## src/rtl/ts_qos_pkg.sv

```systemverilog
// Shared definitions for the QoS transport-stream path.
// Holds TS packet constants, the output-switch state enum and the channel index type.
package ts_qos_pkg;

  localparam int unsigned TS_PKT_LEN   = 188;
  localparam int unsigned TS_NUM_CH    = 4;
  localparam logic [7:0]  TS_SYNC_BYTE = 8'h47;

  typedef enum logic {
    ACQUIRE = 1'b0,
    PASS    = 1'b1
  } ts_state_e;

  typedef logic [1:0] ts_ch_t;

endpackage

```

## src/rtl/ts_output_switch.sv

```systemverilog
// TS output stage: forwards one of four sync-recovered TS streams to the single
// TS output, changing source only on packet boundaries so every emitted packet
// is whole. A stalled source with a pending switch is abandoned after TIMEOUT_CYC
// idle cycles.
//
// Ports:
//   clk, rst          stream clock, asynchronous active-high reset
//   sel               requested channel (0..3)
//   valid_in/sync_in  per-channel byte valid / first-byte-of-packet flag
//   data_in0..3       per-channel byte
//   valid_out/syn_out output byte valid / first byte of output packet
//   ts_data_out       output byte (held while valid_out is low)
//   active_sel        channel currently forwarded
//   switch_pending    sel != active_sel (combinational)
//   switch_done       one-cycle pulse when active_sel changes
//   trunc_err         one-cycle pulse when an output packet ends short
module ts_output_switch
  import ts_qos_pkg::*;
#(
  parameter int unsigned DATA_WIDTH  = 8,
  parameter int unsigned PKT_LEN     = TS_PKT_LEN,
  parameter int unsigned TIMEOUT_CYC = 1024
) (
  input  logic                  clk,
  input  logic                  rst,
  input  logic [1:0]            sel,
  input  logic [3:0]            valid_in,
  input  logic [3:0]            sync_in,
  input  logic [DATA_WIDTH-1:0] data_in0,
  input  logic [DATA_WIDTH-1:0] data_in1,
  input  logic [DATA_WIDTH-1:0] data_in2,
  input  logic [DATA_WIDTH-1:0] data_in3,
  output logic                  valid_out,
  output logic                  syn_out,
  output logic [DATA_WIDTH-1:0] ts_data_out,
  output logic [1:0]            active_sel,
  output logic                  switch_pending,
  output logic                  switch_done,
  output logic                  trunc_err
);

  localparam int unsigned CNT_W  = 8;
  localparam int unsigned IDLE_W = $clog2(TIMEOUT_CYC + 1);

  localparam logic [CNT_W-1:0]  LAST_BYTE = CNT_W'(PKT_LEN - 1);
  localparam logic [IDLE_W-1:0] IDLE_LAST = IDLE_W'(TIMEOUT_CYC - 1);

  ts_state_e             state_q,    state_d;
  ts_ch_t                active_q,   active_d;
  logic [CNT_W-1:0]      byte_cnt_q, byte_cnt_d;
  logic [IDLE_W-1:0]     idle_q,     idle_d;
  logic                  valid_q,    valid_d;
  logic                  syn_q,      syn_d;
  logic [DATA_WIDTH-1:0] data_q,     data_d;
  logic                  done_q,     done_d;
  logic                  trunc_q,    trunc_d;

  logic [DATA_WIDTH-1:0] mux_data;
  logic                  a_valid;
  logic                  a_sync;
  logic                  pending;

  // 4:1 byte mux on the active channel
  always_comb begin
    mux_data = data_in0;
    case (active_q)
      2'd1:    mux_data = data_in1;
      2'd2:    mux_data = data_in2;
      2'd3:    mux_data = data_in3;
      default: mux_data = data_in0;
    endcase
  end

  assign a_valid = valid_in[active_q];
  assign a_sync  = sync_in[active_q];
  assign pending = (sel != active_q);

  // Next-state and output decode
  always_comb begin
    state_d    = state_q;
    active_d   = active_q;
    byte_cnt_d = byte_cnt_q;
    idle_d     = '0;
    valid_d    = 1'b0;
    syn_d      = 1'b0;
    data_d     = data_q;
    done_d     = 1'b0;
    trunc_d    = 1'b0;

    case (state_q)
      ACQUIRE: begin
        byte_cnt_d = '0;
        if (pending) begin
          active_d = sel;
          done_d   = 1'b1;
        end else if (a_valid && a_sync) begin
          valid_d    = 1'b1;
          syn_d      = 1'b1;
          data_d     = mux_data;
          byte_cnt_d = CNT_W'(1);
          state_d    = PASS;
        end
      end

      PASS: begin
        if (byte_cnt_q == '0) begin
          // Packet boundary: switch first, otherwise expect a new sync
          if (pending) begin
            active_d = sel;
            done_d   = 1'b1;
            state_d  = ACQUIRE;
          end else if (a_valid) begin
            if (a_sync) begin
              valid_d    = 1'b1;
              syn_d      = 1'b1;
              data_d     = mux_data;
              byte_cnt_d = CNT_W'(1);
            end else begin
              state_d = ACQUIRE;
            end
          end
        end else if (a_valid) begin
          valid_d = 1'b1;
          syn_d   = a_sync;
          data_d  = mux_data;
          if (a_sync) begin
            // Early sync restarts the packet; the previous one was short
            trunc_d    = 1'b1;
            byte_cnt_d = CNT_W'(1);
          end else if (byte_cnt_q == LAST_BYTE) begin
            // Completing byte: a switch pending now is taken this cycle
            byte_cnt_d = '0;
            if (pending) begin
              active_d = sel;
              done_d   = 1'b1;
              state_d  = ACQUIRE;
            end
          end else begin
            byte_cnt_d = byte_cnt_q + CNT_W'(1);
          end
        end else if (pending) begin
          // Stalled mid-packet with a switch waiting: force it after the timeout
          if (idle_q == IDLE_LAST) begin
            active_d   = sel;
            done_d     = 1'b1;
            trunc_d    = 1'b1;
            byte_cnt_d = '0;
            state_d    = ACQUIRE;
          end else begin
            idle_d = idle_q + IDLE_W'(1);
          end
        end
      end

      default: state_d = ACQUIRE;
    endcase
  end

  // State and output registers
  always_ff @(posedge clk or posedge rst) begin
    if (rst) begin
      state_q    <= ACQUIRE;
      active_q   <= '0;
      byte_cnt_q <= '0;
      idle_q     <= '0;
      valid_q    <= 1'b0;
      syn_q      <= 1'b0;
      data_q     <= '0;
      done_q     <= 1'b0;
      trunc_q    <= 1'b0;
    end else begin
      state_q    <= state_d;
      active_q   <= active_d;
      byte_cnt_q <= byte_cnt_d;
      idle_q     <= idle_d;
      valid_q    <= valid_d;
      syn_q      <= syn_d;
      data_q     <= data_d;
      done_q     <= done_d;
      trunc_q    <= trunc_d;
    end
  end

  assign valid_out      = valid_q;
  assign syn_out        = syn_q;
  assign ts_data_out    = data_q;
  assign active_sel     = active_q;
  assign switch_pending = pending;
  assign switch_done    = done_q;
  assign trunc_err      = trunc_q;

endmodule

```

## config.mk

```make
export PLATFORM = asap7
export DESIGN_NAME = ts_output_switch
export DESIGN_NICKNAME = d
export VERILOG_FILES = /design/src/rtl/ts_qos_pkg.sv /design/src/rtl/ts_output_switch.sv
export SDC_FILE = /design/constraint.sdc
export NUM_CORES = 1
export LEC_CHECK = 0
export BUFFER_PORTS_ARGS = -buffer_cell BUFx2_ASAP7_75t_R
export CORE_AREA = 1 1 13.4 7.5
export CORNER = TC
export DETAILED_ROUTE_END_ITERATION = 10
export DIE_AREA = 0 0 14.4 8.5
export PLACE_DENSITY = 0.66
export SETUP_SLACK_MARGIN = 50.0
export SYNTH_ARGS = -nofsm -noshare
export SYNTH_HDL_FRONTEND = slang
export SYNTH_SLANG_ARGS = --single-unit
```

## constraint.sdc

```tcl
# times in ps, capacitances in fF
create_clock -name clk -period 850 [get_ports clk]
set_input_delay 127.5 -clock clk [delete_from_list [all_inputs] [get_ports clk]]
set_output_delay 127.5 -clock clk [all_outputs]
set_load 1 [all_outputs]
```

# Word-level counts from Yosys, hierarchy flattened
# Index checks and enable logic that the tools add are counted.
# classes
magnitude_cmp	1
muxes	70
n_eq_ne	18
n_reduce_logical	5
bitwise_logic	1
addsub	2
# op_table
op	count
$mux W8	16
$mux W11	5
$mux W1	32
$pmux W8 S2	2
$pmux W8 S3	1
$mux W2	7
$add A11 B1 Y11 const B	1
$eq A11 B10 Y1 const B	1
$reduce_and A5 Y1	2
$ne A3 B3 Y1 const B	3
$add A8 B1 Y8 const B	1
$eq A8 B8 Y1 const B	1
$logic_not A8 Y1	1
$ne A4 B2 Y1 const B	2
$pmux W1 S2	4
$bmux W1 S2	2
$eq A2 B2 Y1 const B	2
$ne A2 B2 Y1 const B	2
$ne A4 B1 Y1 const B	1
$ne A4 B3 Y1 const B	1
$pmux W2 S2	1
$reduce_and A4 Y1	1
$lt A2 B3 Y1 const B	1
$ne A3 B1 Y1 const B	1
other kinds (6)	6
# totals
reg_bits	34
output_inout_bits	15
word_cells	106
inputBits	44

# Longest topological paths before layout
# Gate-level depths: netlist (run 1).
# depth
depth_word	7
depth_mapped	9
depth_no_buf	7

# Worst setup path before layout (run 1)
# OpenSTA, ideal clock, no wires.
# synth_timing
path_type	input to register
startpoint	in sel[1]
endpoint	reg data_q[0], in the netlist ts_data_out[0]
path_buffers	2
slack_ps	531.4
required_time_ps	831.2
setup_time_ps	18.8
stages	9
arrival_ps	299.8
cell_sequence	XOR2x1 > AND2x2 > INVx3 > OR3x1 > AOI21x1 > BUFx6f > BUFx6f > OAI21x1 > OA21x2
# synth_via
elab_chain_cells	3
elab_cells_between_ends	4
classes_between	3 x eq/ne; 1 x reduce/logical
# synth_rtl
element	line_no	text
from (decl)	ts_output_switch.sv:26	input logic [1:0] sel,
$ne A2 B2 Y1 *	ts_output_switch.sv:76	assign pending = (sel != active_q);
via switch_pending	ts_output_switch.sv:37	output logic switch_pending,
$ne A3 B3 Y1 (no line) or $ne A2 B2 Y1 (tied branches)	--	
$reduce_and A5 Y1 (no line) *	--	
to (signal assigned)	ts_output_switch.sv:178	data_q <= data_d;
to (decl)	ts_output_switch.sv:54	logic [DATA_WIDTH-1:0] data_q, data_d;
# Mark *: on every way through the listed nets, which the timed path passes. The rest lies on a longest branch.
# A chain may end at the register's enable or synchronous reset.

# Worst setup path after layout (run 1)
# layout_timing
startpoint	reg active_q[1], in the netlist active_sel[1]
endpoint	out switch_pending
# layout_via
elab_chain_cells	1
# layout_rtl
element	line_no	text
from (decl)	ts_output_switch.sv:49	ts_ch_t active_q, active_d;
from (signal assigned)	ts_output_switch.sv:173	active_q <= active_d;
$ne A2 B2 Y1	ts_output_switch.sv:76	
to (decl)	ts_output_switch.sv:37	
# Every way passes these cells.

==> results of run 1 <==
## layout make-up
type,count,area [µm²],share of cell area
Sequential cell,34,12.9,0.318
Tie cell,34,1.49,0.0367
Tap cell,46,1.34,0.0331
Multi-Input combinational cell,158,17.4,0.429
Inverter,45,2.06,0.0507
Clock buffer,7,0.919,0.0227
Clock inverter,1,0.0729,0.00180
Timing Repair Buffer,60,4.40,0.109
## registers in the layout, summed over array words and instances (netlist names)
signal	flops
byte_cnt_q	8
syn_out	1
state_q	1
switch_done	1
trunc_err	1
active_sel	2
idle_q	11
valid_out	1
ts_data_out	8
## worst max-delay path: stages, from the launching register on
cell         delay [ps]
DFFASRHQNx1          59
BUFx3                54
XOR2x1               42
AND2x2               30
INVx3                14
BUFx2                22
## power groups by stage
stage	clock [mW]	combinational [mW]	sequential, mW
after global routing	0.0398	0.0492	0.0471
after global placement	0	0.0467	0.0477
final	0.0376	0.0465	0.0468
after detailed placement	0	0.0468	0.0478
after CTS	0.0383	0.0469	0.0468
after floorplan	0	0.0341	0.0472
## placed cells by master (no fill, tap or decap), drive strengths merged, types with 4 or more instances in the layout
cell       Yosys  routed
INV           45      46
AND4           4       4
AO221          4       4
XOR2           4       4
OAI21         11      11
OA21          12      12
NAND2         25      25
AO211          4       4
AO21          12      12
TIEHI          1      34
AND3          15      15
NOR2          12      12
BUF           12      67
OA211         18      18
OR3            7       7
DFFASRHQN     34      34
AND2          13      13
## Yosys cell counts (3+ instances only)
cell type    count
OA211x2         18
AND3x1           8
OA21x2          12
NAND2x1         23
DFFASRHQNx1     34
BUFx2            5
AOI211x1         3
OAI21x1         11
AO221x2          3
AND2x2           8
AND2x4           5
NOR2x1          12
BUFx6f           6
AO211x2          4
AO21x1          11
INVx1           43
AND3x2           7
OR3x1            7
AND4x1           3
## layer usage
layer	wire, µm	part of all wire
M7	0	0
M6	0	0
M5	38	0.058
M4	61	0.093
M3	260	0.40
M2	294	0.45
## cells by family after synthesis
group                  Yosys count  synth area share
AO/OA/AOI/OAI                   70             0.254
flip-flops                      34             0.383
other                            1           0.00130
XOR/XNOR                         5            0.0247
buffers and inverters           57             0.100
AND/OR/NAND/NOR                 83             0.237
## path summary, 6_finish.rpt
check	from	endpoint	slack (ps)	cells after the start
max	active_sel[1]$_DFFE_PP0P_	switch_pending	445	5
min	idle_q[3]$_DFF_PP0_	idle_q[3]$_DFF_PP0_	71	2
max reg2reg	active_sel[0]$_DFFE_PP0P_	ts_data_out[1]$_DFFE_PP0P_	448	5
min reg2reg	idle_q[3]$_DFF_PP0_	idle_q[3]$_DFF_PP0_	71	2
max in group asynchronous	rst	idle_q[8]$_DFF_PP0_	717	3
min in group asynchronous	rst	byte_cnt_q[7]$_DFFE_PP0P_	107	3
## through the flow
| stage | hold WS, ps | instances | total power [mW] | setup slack [ps] |
|---|---|---|---|---|
| after global placement | 71.2 | 377 | 0.0943 | 457 |
| final | 70.7 | 385 | 0.131 | 445 |
| after CTS | 71.4 | 385 | 0.132 | 440 |
| after global routing | 73.2 | 385 | 0.136 | 425 |
| after detailed placement | 71.9 | 377 | 0.0946 | 452 |
| after floorplan | 68.1 | 283 | 0.0813 | 531 |
==> impl_metrics.tcl, run 1 <==
set metrics [dict create \
    syn_inst 250 \
    grt_use_m2 0.174 \
    path_class "flop to output pin" \
    synth_top_area_share 0.383 \
    viasPerCell 6.63 \
    num_vias 2552 \
    power.internal_uw 87.6 \
    finalHoldViolCount 0 \
    period_needed_ps 405 \
    grt_overflow_total 0 \
    htreeDepth 2 \
    clock-sinks 34 \
    switching_share 0.331 \
    pwr-share-clk 0.287 \
    synth.largest_area_cell "DFFASRHQNx1" \
    grt.total_usage 0.0705 \
    io_pins 59 \
    seq_power_share 0.357 \
    end_kind "output pin" \
    rows 23 \
    critPathLaunchType "flop" \
    cp.required_ps 723 \
    syn_avg_cell_area_um2 0.135 \
    utilization 0.528 \
    ys_seq_area_frac 0.383 \
    use_m4 0.0295 \
    design.core.area_um2 76.8 \
    place_area_um2 39.6 \
    m3_usage 0.114 \
    p_switching_uw 43.3 \
    cts_resized 0 \
    routedWlPerCell_um 1.70 \
    die_h_um 8.50 \
    setup_viol 0 \
    postCtsSetupRepairBufs 0 \
    synth_cell_types 41 \
    grt.busiest_layer "M2" \
    maxCapViolCount 0 \
    drt_first_iter_violations 110 \
    cts_tree "done" \
    fillers 408 \
    cts_hold_buf 0 \
    rsz0062_at_grt "false" \
    fin_crit_sh 0.477 \
    synthFlopType "DFFASRHQNx1" \
    synth_seq_cells 34 \
    crit_fanout 38 \
    worst_pin_slew_ps 168 \
    syn-cell-area_um2 33.7 \
    synthTopCellsByArea "DFFASRHQNx1 (38%), OA211x2 (6.2%), NAND2x1 (6.0%), INVx1 (5.6%), OAI21x1 (3.8%)" \
    grt_pass1_vias 2367 \
    ant_nets 0 \
    grt_first_pass_wirelength_um 1080 \
    fp.dieW_um 14.4 \
    pwr_density_cell_nw_per_um2 3230 \
    hold_path_class "flop to flop" \
    clock-root-buffer "BUFx4" \
    dieArea_um2 122 \
    cellLeakagePower_nw 29.1 \
    maxSlewViolCount 0 \
    status "complete, no violations" \
    max_clock_freq_mhz 2470 \
    portBuffers 58 \
    route.detailed.drc 0 \
    insertion_delay_ps 55 \
    async_flop_share 1.00 \
    pwr-share-comb 0.355 \
    drt_wl_total_um 655 \
    area_growth_pct 20.3 \
    dpl.hpwl_um 510 \
    slew_headroom 0.475 \
    initial_core_util 0.439 \
    finClkSkew_ps 2.99 \
    grt_max_degree 39 \
    clk_pin_slew_ps 22 \
    finalSetupTns_ps 0 \
    n_antenna_cell 0 \
    yosys_warnings 1 \
    gp_congestion 0.548 \
    cts.path.max_buffers 2 \
    drive_gt1_frac 0.413 \
    cts_buffers 5 \
    final_nets 382 \
    cp.arrival_ps 278 \
    firstDrtPassIters 3 \
    stdcell_area_um2 40.5 \
    max-vdd-ir-drop_mv 1.21 \
]
No activity file was read; power rests on OpenSTA's default activity.
==> inputs of run 2 (changes only) <==
Settings changed: ABC_AREA set to 1, CORE_AREA 1 1 13.4 7.5 to 1 1 14.3 7.9, DIE_AREA 0 0 14.4 8.5 to 0 0 15.3 8.9.
Clock period 850 ps to 400 ps, I/O delays scaled along.
==> run 2 against run 1 <==
Clock power increased by 110%. Hold slack got worse by 48 ps. Setup slack got worse by 380 ps. Synthesized cell count increased by 30%. Final area increased by 15%. Area after synthesis increased by 15%. Utilization decreased by 0.75 points. Non-clock buffer count increased by 6. Critical path depth increased by 4. Count of clock-buffer cells in the layout unchanged. Largest cell class unchanged. Highest routed layer unchanged.
==> impl_metrics.tcl, run 2 <==
set metrics [dict create \
    dr_wl_m3_um 288 \
    synth_top_area_share 0.331 \
    r2r-end "byte_cnt_q[7]$_DFFE_PP0P_" \
    firstDrtPassIters 3 \
    critPathLaunchType "flop" \
    clock-sinks 34 \
    final_cell_mix "INVx1 (71), BUFx2 (58), NAND2x1 (51)" \
    drt_first_iter_violations 56 \
    max_clock_freq_mhz 3000 \
    maxSlewViolCount 0 \
    syn_inst 326 \
    finalSetupTns_ps 0 \
    synth-compound-area-share 0.147 \
    synthAdderAreaFrac 0 \
    synthTopCellsByArea "DFFASRHQNx1 (33%), NAND2x1 (11%), OAI21x1 (9.0%), INVx1 (8.0%), OR3x1 (6.3%)" \
    synth_seq_cells 34 \
    max-vdd-ir-drop_mv 1.36 \
    dieArea_um2 136 \
    slew_headroom 0.492 \
    yosysMostFrequentCell "INVx1" \
    ys_seq_area_frac 0.331 \
    drt_wl_total_um 776 \
    design.core.area_um2 89.3 \
    seq_power_share 0.330 \
    drive_gt1_frac 0.282 \
    crit_end "byte_cnt_q[7]$_DFFE_PP0P_" \
    dr.max_layer_used "M5" \
    slowest_stage "DFFASRHQNx1" \
    synth-simple-area-share 0.356 \
    synth_comb_area_leader "simple AND/OR/NAND/NOR gates" \
    n_antenna_cell 0 \
    top_register "idle_q" \
    period_needed_ps 333 \
    cellLeakagePower_nw 33.4 \
    grt_first_pass_wirelength_um 1220 \
    portBuffers 58 \
    p_switching_uw 93.3 \
    cp.required_ps 437 \
    ant_nets 0 \
    worst_pin_slew_ps 163 \
    grt_pass1_vias 2589 \
    whs_ps 23.2 \
    gp_congestion 0.539 \
    status "complete, no violations" \
    dpl.hpwl_um 623 \
    synthTopCellsByCount "INVx1 (71), NAND2x1 (51), DFFASRHQNx1 (34), OAI21x1 (30), OR3x1 (28)" \
    fp.dieW_um 15.3 \
    num_vias 2879 \
    syn_avg_cell_area_um2 0.119 \
    hold_path_class "input pin to flop" \
    switching_share 0.364 \
    pwr-share-clk 0.305 \
    finClkSkew_ps 3.49 \
    synth-xor-area-share 0.0412 \
    pwr-share-comb 0.365 \
    grt_overflow_total 0 \
    end_kind "flop" \
    insertion_delay_ps 56 \
    grt_max_degree 24 \
    syn-cell-area_um2 38.9 \
    grt.total_usage 0.0728 \
    die_h_um 8.90 \
    maxCapViolCount 0 \
    wl_m4_um 87 \
    pwr_density_cell_nw_per_um2 5510 \
    reg2reg_slack_ps 67 \
    yosys_warnings 1 \
    viasPerCell 6.10 \
    power.internal_uw 163 \
    initial_core_util 0.436 \
    route.detailed.drc 0 \
    area_growth_pct 19.5 \
    htreeDepth 2 \
    r2r_cells 9 \
    fin_crit_sh 0.833 \
    synth_cell_types 25 \
    cts_tree "done" \
    final_nets 465 \
    cts.path.max_buffers 2 \
    async_flop_share 1.00 \
    largest_reg_flops 11 \
    crit_start "active_sel[0]$_DFFE_PP0P_" \
    finalHoldViolCount 0 \
    cts_buffers 5 \
    synth.largest_area_cell "DFFASRHQNx1" \
    rows 25 \
    cp.arrival_ps 370 \
    hold_path_depth 3 \
    synthFlopType "DFFASRHQNx1" \
    layout_commonest_cell "INVx1" \
    clk_pin_slew_ps 21 \
    routedWlPerCell_um 1.64 \
    fillers 479 \
    reg2reg_from "active_sel[0]$_DFFE_PP0P_" \
    path_class "flop to flop" \
    crit_fanout 22 \
    worstPathCellList "BUFx6f, INVx6, NAND2x1, AOI21x1, NOR2x2, NOR2x2, AND3x2, OAI21x1, NAND2x1" \
    setup_viol 0 \
    io_pins 59 \
    wl_m2_um 362 \
    clock-root-buffer "BUFx4" \
    rsz0062_at_grt "false" \
    slowest_delay_ps 79 \
]
run 2: cell count changes after synthesis, sizes merged, moves of 6 or more:
cell	change
AO21	-8
AOI21	+7
INV	+29
NAND2	+30
NOR2	+18
OA211	-18
OAI21	+19
OR3	+21
XOR2	+6
run 2: area by class of cell:
type                    count  area [µm²]  area share
multi-input cells         206        21.2       0.456
clock buffers               7       0.889      0.0191
inverters                  74        3.38      0.0728
flip-flops and latches     34        12.9       0.277
repair buffers             66        5.10       0.110
well taps                  50        1.46      0.0314
tie cells                  34        1.49      0.0320
clock inverters             1      0.0875     0.00188
run 2: how the worst min path moves through the flow:
stage | endpoint | start
2_1_floorplan | byte_cnt_q[1]$_DFFE_PP0P_ | byte_cnt_q[1]$_DFFE_PP0P_
3_3_place_gp | byte_cnt_q[1]$_DFFE_PP0P_ | byte_cnt_q[1]$_DFFE_PP0P_
3_5_place_dp | byte_cnt_q[1]$_DFFE_PP0P_ | byte_cnt_q[1]$_DFFE_PP0P_
4_1_cts | active_sel[0]$_DFFE_PP0P_ | sel[0]
5_1_grt | active_sel[0]$_DFFE_PP0P_ | sel[0]
6_report | active_sel[1]$_DFFE_PP0P_ | sel[1]
run 2: layer usage:
layer / vias to the layer above / global-route usage
M1: 1152 / -
M2: 1522 / 0.193
M3: 157 / 0.107
M4: 48 / 0.0371
M5: 0 / 0.0234
M7: - / 0
M6: 0 / 0
run 2: logic make-up (layout without fill, tap and decap cells):
| logic type | count (synthesis) | count (layout) |
|---|---|---|
| other | 1 | 34 |
| buffers and inverters | 85 | 148 |
| flip-flops | 34 | 34 |
| AO/OA/AOI/OAI | 51 | 51 |
| XOR/XNOR | 10 | 10 |
| AND/OR/NAND/NOR | 145 | 145 |
run 2: power by group through the flow:
stage                     combinational (mW)  sequential, mW  clock, mW
final                                 0.0935          0.0845     0.0781
after detailed placement              0.0924          0.0867          0
after global routing                  0.0990          0.0849     0.0828
after floorplan                       0.0688          0.0862          0
after CTS                             0.0927          0.0845     0.0797
after global placement                0.0919          0.0866          0
run 2: repair_timing:
action	in CTS	in global routing
resized for setup	0	2
hold buffers	0	0
setup buffers	0	5
hold endpoints to repair	0	0
endpoints found under the setup margin	0	21
run 2: worst max-delay path: cells and delay by family, from the launching register on:
kind | cells | cell delay, ps
buffers and inverters | 2 | 63
DFF | 1 | 79
and+or+nand+nor | 5 | 128
AOI/OAI and AO/OA | 2 | 36
run 2: stage by stage:
stage                      util  area [µm²]  worst slack, ps  std cells  power, mW
after floorplan               -        40.3              111        359      0.155
after global placement    0.503        44.9             60.0        459      0.179
after detailed placement  0.503        44.9             53.8        459      0.179
after CTS                 0.514        45.9             53.1        467      0.257
after global routing      0.520        46.5             56.3        472      0.267
final                     0.520        46.5             66.8        472      0.256
==> inputs of run 3 (changes only) <==
Settings changed: PLACE_DENSITY 0.66 to 0.68.
Clock period 400 ps to 280 ps, I/O delays scaled along.
==> run 3 against run 2 <==
Die area unchanged. Critical path depth increased by 3. Critical endpoint is now ts_data_out[3]$_DFFE_PP0P_. Register-to-register slack got worse by 79 ps. Global-route usage is 0.40 points higher. Via count up 7.1%. Total power rose by 55%. Routed wire length up 3.4%. The flow now finishes with violations (negative setup slack). Setup slack lost 79 ps. Largest power group unchanged.
==> impl_metrics.tcl, run 3 (synthesis gave the netlist of run 2 again) <==
set metrics [dict create \
    finalHoldViolCount 0 \
    design.core.area_um2 89.3 \
    fillers 464 \
    dieArea_um2 136 \
    hold_path_depth 3 \
    end_kind "flop" \
    rsz0062_at_grt "true" \
    fin_crit_sh 1.04 \
    slowest_delay_ps 64 \
    hold_end "active_sel[1]$_DFFE_PP0P_" \
    num_vias 3082 \
    final_cell_mix "INVx1 (65), BUFx2 (55), BUFx3 (40)" \
    finalPower_uw 397 \
    hold_path_class "input pin to flop" \
    clock-sinks 34 \
    route.detailed.drc 0 \
    grt.total_usage 0.0768 \
    final_nets 512 \
    worstPathCellList "BUFx6f, BUFx12f, INVx8, AND2x2, OAI21x1, NAND2x2, NAND2x2, NOR2x2, NOR2x2, BUFx6f, BUFx6f, OAI21x1" \
    max-vdd-ir-drop_mv 2.41 \
    utilization 0.590 \
    clk_pin_slew_ps 23 \
    cts_buffers 5 \
    hp-start "sel[1]" \
    whs_ps 4.93 \
    cts.path.max_buffers 2 \
    reg2reg_from "active_sel[0]$_DFFE_PP0P_" \
    drive_gt1_frac 0.397 \
    drt_first_iter_violations 62 \
    crit_buf_inv 5 \
    worst_pin_slew_ps 110 \
    grt_overflow_total 0 \
    largest_reg_flops 11 \
    firstDrtPassIters 3 \
    cp.arrival_ps 330 \
    top_register "idle_q" \
    max_clock_freq_mhz 3420 \
    grt_first_pass_wirelength_um 1320 \
    maxSlewViolCount 0 \
    grt_pass1_vias 2915 \
    slowest_stage "DFFASRHQNx1" \
    cts_tree "done" \
    io_pins 59 \
    reg2reg_slack_ps -12 \
    insertion_delay_ps 56 \
    die_h_um 8.90 \
    area_growth_pct 35.4 \
    critPathLaunchType "flop" \
    cts_hold_buf 0 \
    viasPerCell 5.94 \
    period_needed_ps 292 \
    cellLeakagePower_nw 43.4 \
    layout_commonest_cell "INVx1" \
    placedCellCount 495 \
    violations "negative setup slack" \
    crit_fanout 8 \
    status "finished, violations left" \
    maxCapViolCount 0 \
    portBuffers 58 \
    routedWlPerCell_um 1.55 \
    slew_headroom 0.656 \
    r2r_cells 12 \
    ant_nets 0 \
    finClkSkew_ps 3.51 \
    pwr_density_cell_nw_per_um2 7540 \
    dpl.hpwl_um 642 \
    setup_viol 26 \
    cp.required_ps 318 \
    drt_wl_total_um 802 \
    cpMostUsedCell "BUFx6f" \
    fp.dieW_um 15.3 \
    gp_congestion 0.565 \
    rows 25 \
    initial_core_util 0.436 \
    critPathTopFamily "buffers and inverters" \
    r2r-end "ts_data_out[3]$_DFFE_PP0P_" \
    path_class "flop to flop" \
    htreeDepth 2 \
    n_antenna_cell 0 \
    path_depth 12 \
    grt_max_degree 35 \
    clock-root-buffer "BUFx4" \
    layout.cells.non_filler 519 \
    fin_ws_ps -12.1 \
]
[run 3: cell types whose count changed in the layout (fill, tap and decap cells not counted), sizes merged]
| cell | previous run | this run |
|---|---|---|
| BUF | 73 | 120 |
[run 3: through the flow]
stage	setup TNS, ps	instance area (µm²)	setup slack (ps)
6_report	-192	52.7	-12.1
5_1_grt	-475	52.7	-21.1
4_1_cts	-160	52.0	-11.0
3_5_place_dp	-6.81	49.1	-2.57
3_3_place_gp	0	49.1	2.00
2_1_floorplan	-23.5	40.9	-5.65
[run 3: worst register-to-register path, delay by kind of cell (launching register included)]
kind | cells | stage delay, ps
buffers and inverters | 5 | 105
AND/OR/NAND/NOR | 5 | 82
flip-flops | 1 | 64
AO/OA/AOI/OAI | 2 | 24
[run 3: worst max path at each step]
stage / from / to / slack [ps]
finish: active_sel[0]$_DFFE_PP0P_ / ts_data_out[3]$_DFFE_PP0P_ / -12
global route: active_sel[0]$_DFFE_PP0P_ / ts_data_out[2]$_DFFE_PP0P_ / -21
CTS: active_sel[0]$_DFFE_PP0P_ / ts_data_out[2]$_DFFE_PP0P_ / -11
detailed placement: active_sel[0]$_DFFE_PP0P_ / ts_data_out[2]$_DFFE_PP0P_ / -3
global placement: active_sel[0]$_DFFE_PP0P_ / ts_data_out[2]$_DFFE_PP0P_ / 2
floorplan: active_sel[0]$_DFFE_PP0P_ / ts_data_out[0]$_DFFE_PP0P_ / -6
[run 3: where the power goes]
part	switching, mW	total, mW	internal, mW
logic	0.0867	0.164	0.0771
clock network	0.0532	0.114	0.0607
registers	0.00470	0.120	0.115
[run 3: area by class of cell]
cell class | count | area (µm²) | area share
clock inverter | 1 | 0.0875 | 0.00166
clock buffer | 7 | 0.889 | 0.0169
inverter | 74 | 3.53 | 0.0670
multi-input combinational | 206 | 22.1 | 0.419
tap | 50 | 1.46 | 0.0277
sequential | 34 | 12.9 | 0.245
tie | 34 | 1.49 | 0.0282
timing repair buffer | 113 | 10.2 | 0.195
[run 3: repair_timing]
action,4_1_cts,5_1_grt
endpoints found under the setup margin,37,37
pin swaps,21,6
resized for setup,22,8
setup buffers,12,4
[run 3: layer usage]
metal	wire [µm]	GRT usage	up-vias	share of wire
M6	0	0	0	0
M3	336	0.126	153	0.42
M2	356	0.199	1638	0.44
M1	-	-	1246	-
M7	0	0	-	0
M4	77	0.0283	45	0.096
M5	32	0.0234	0	0.040
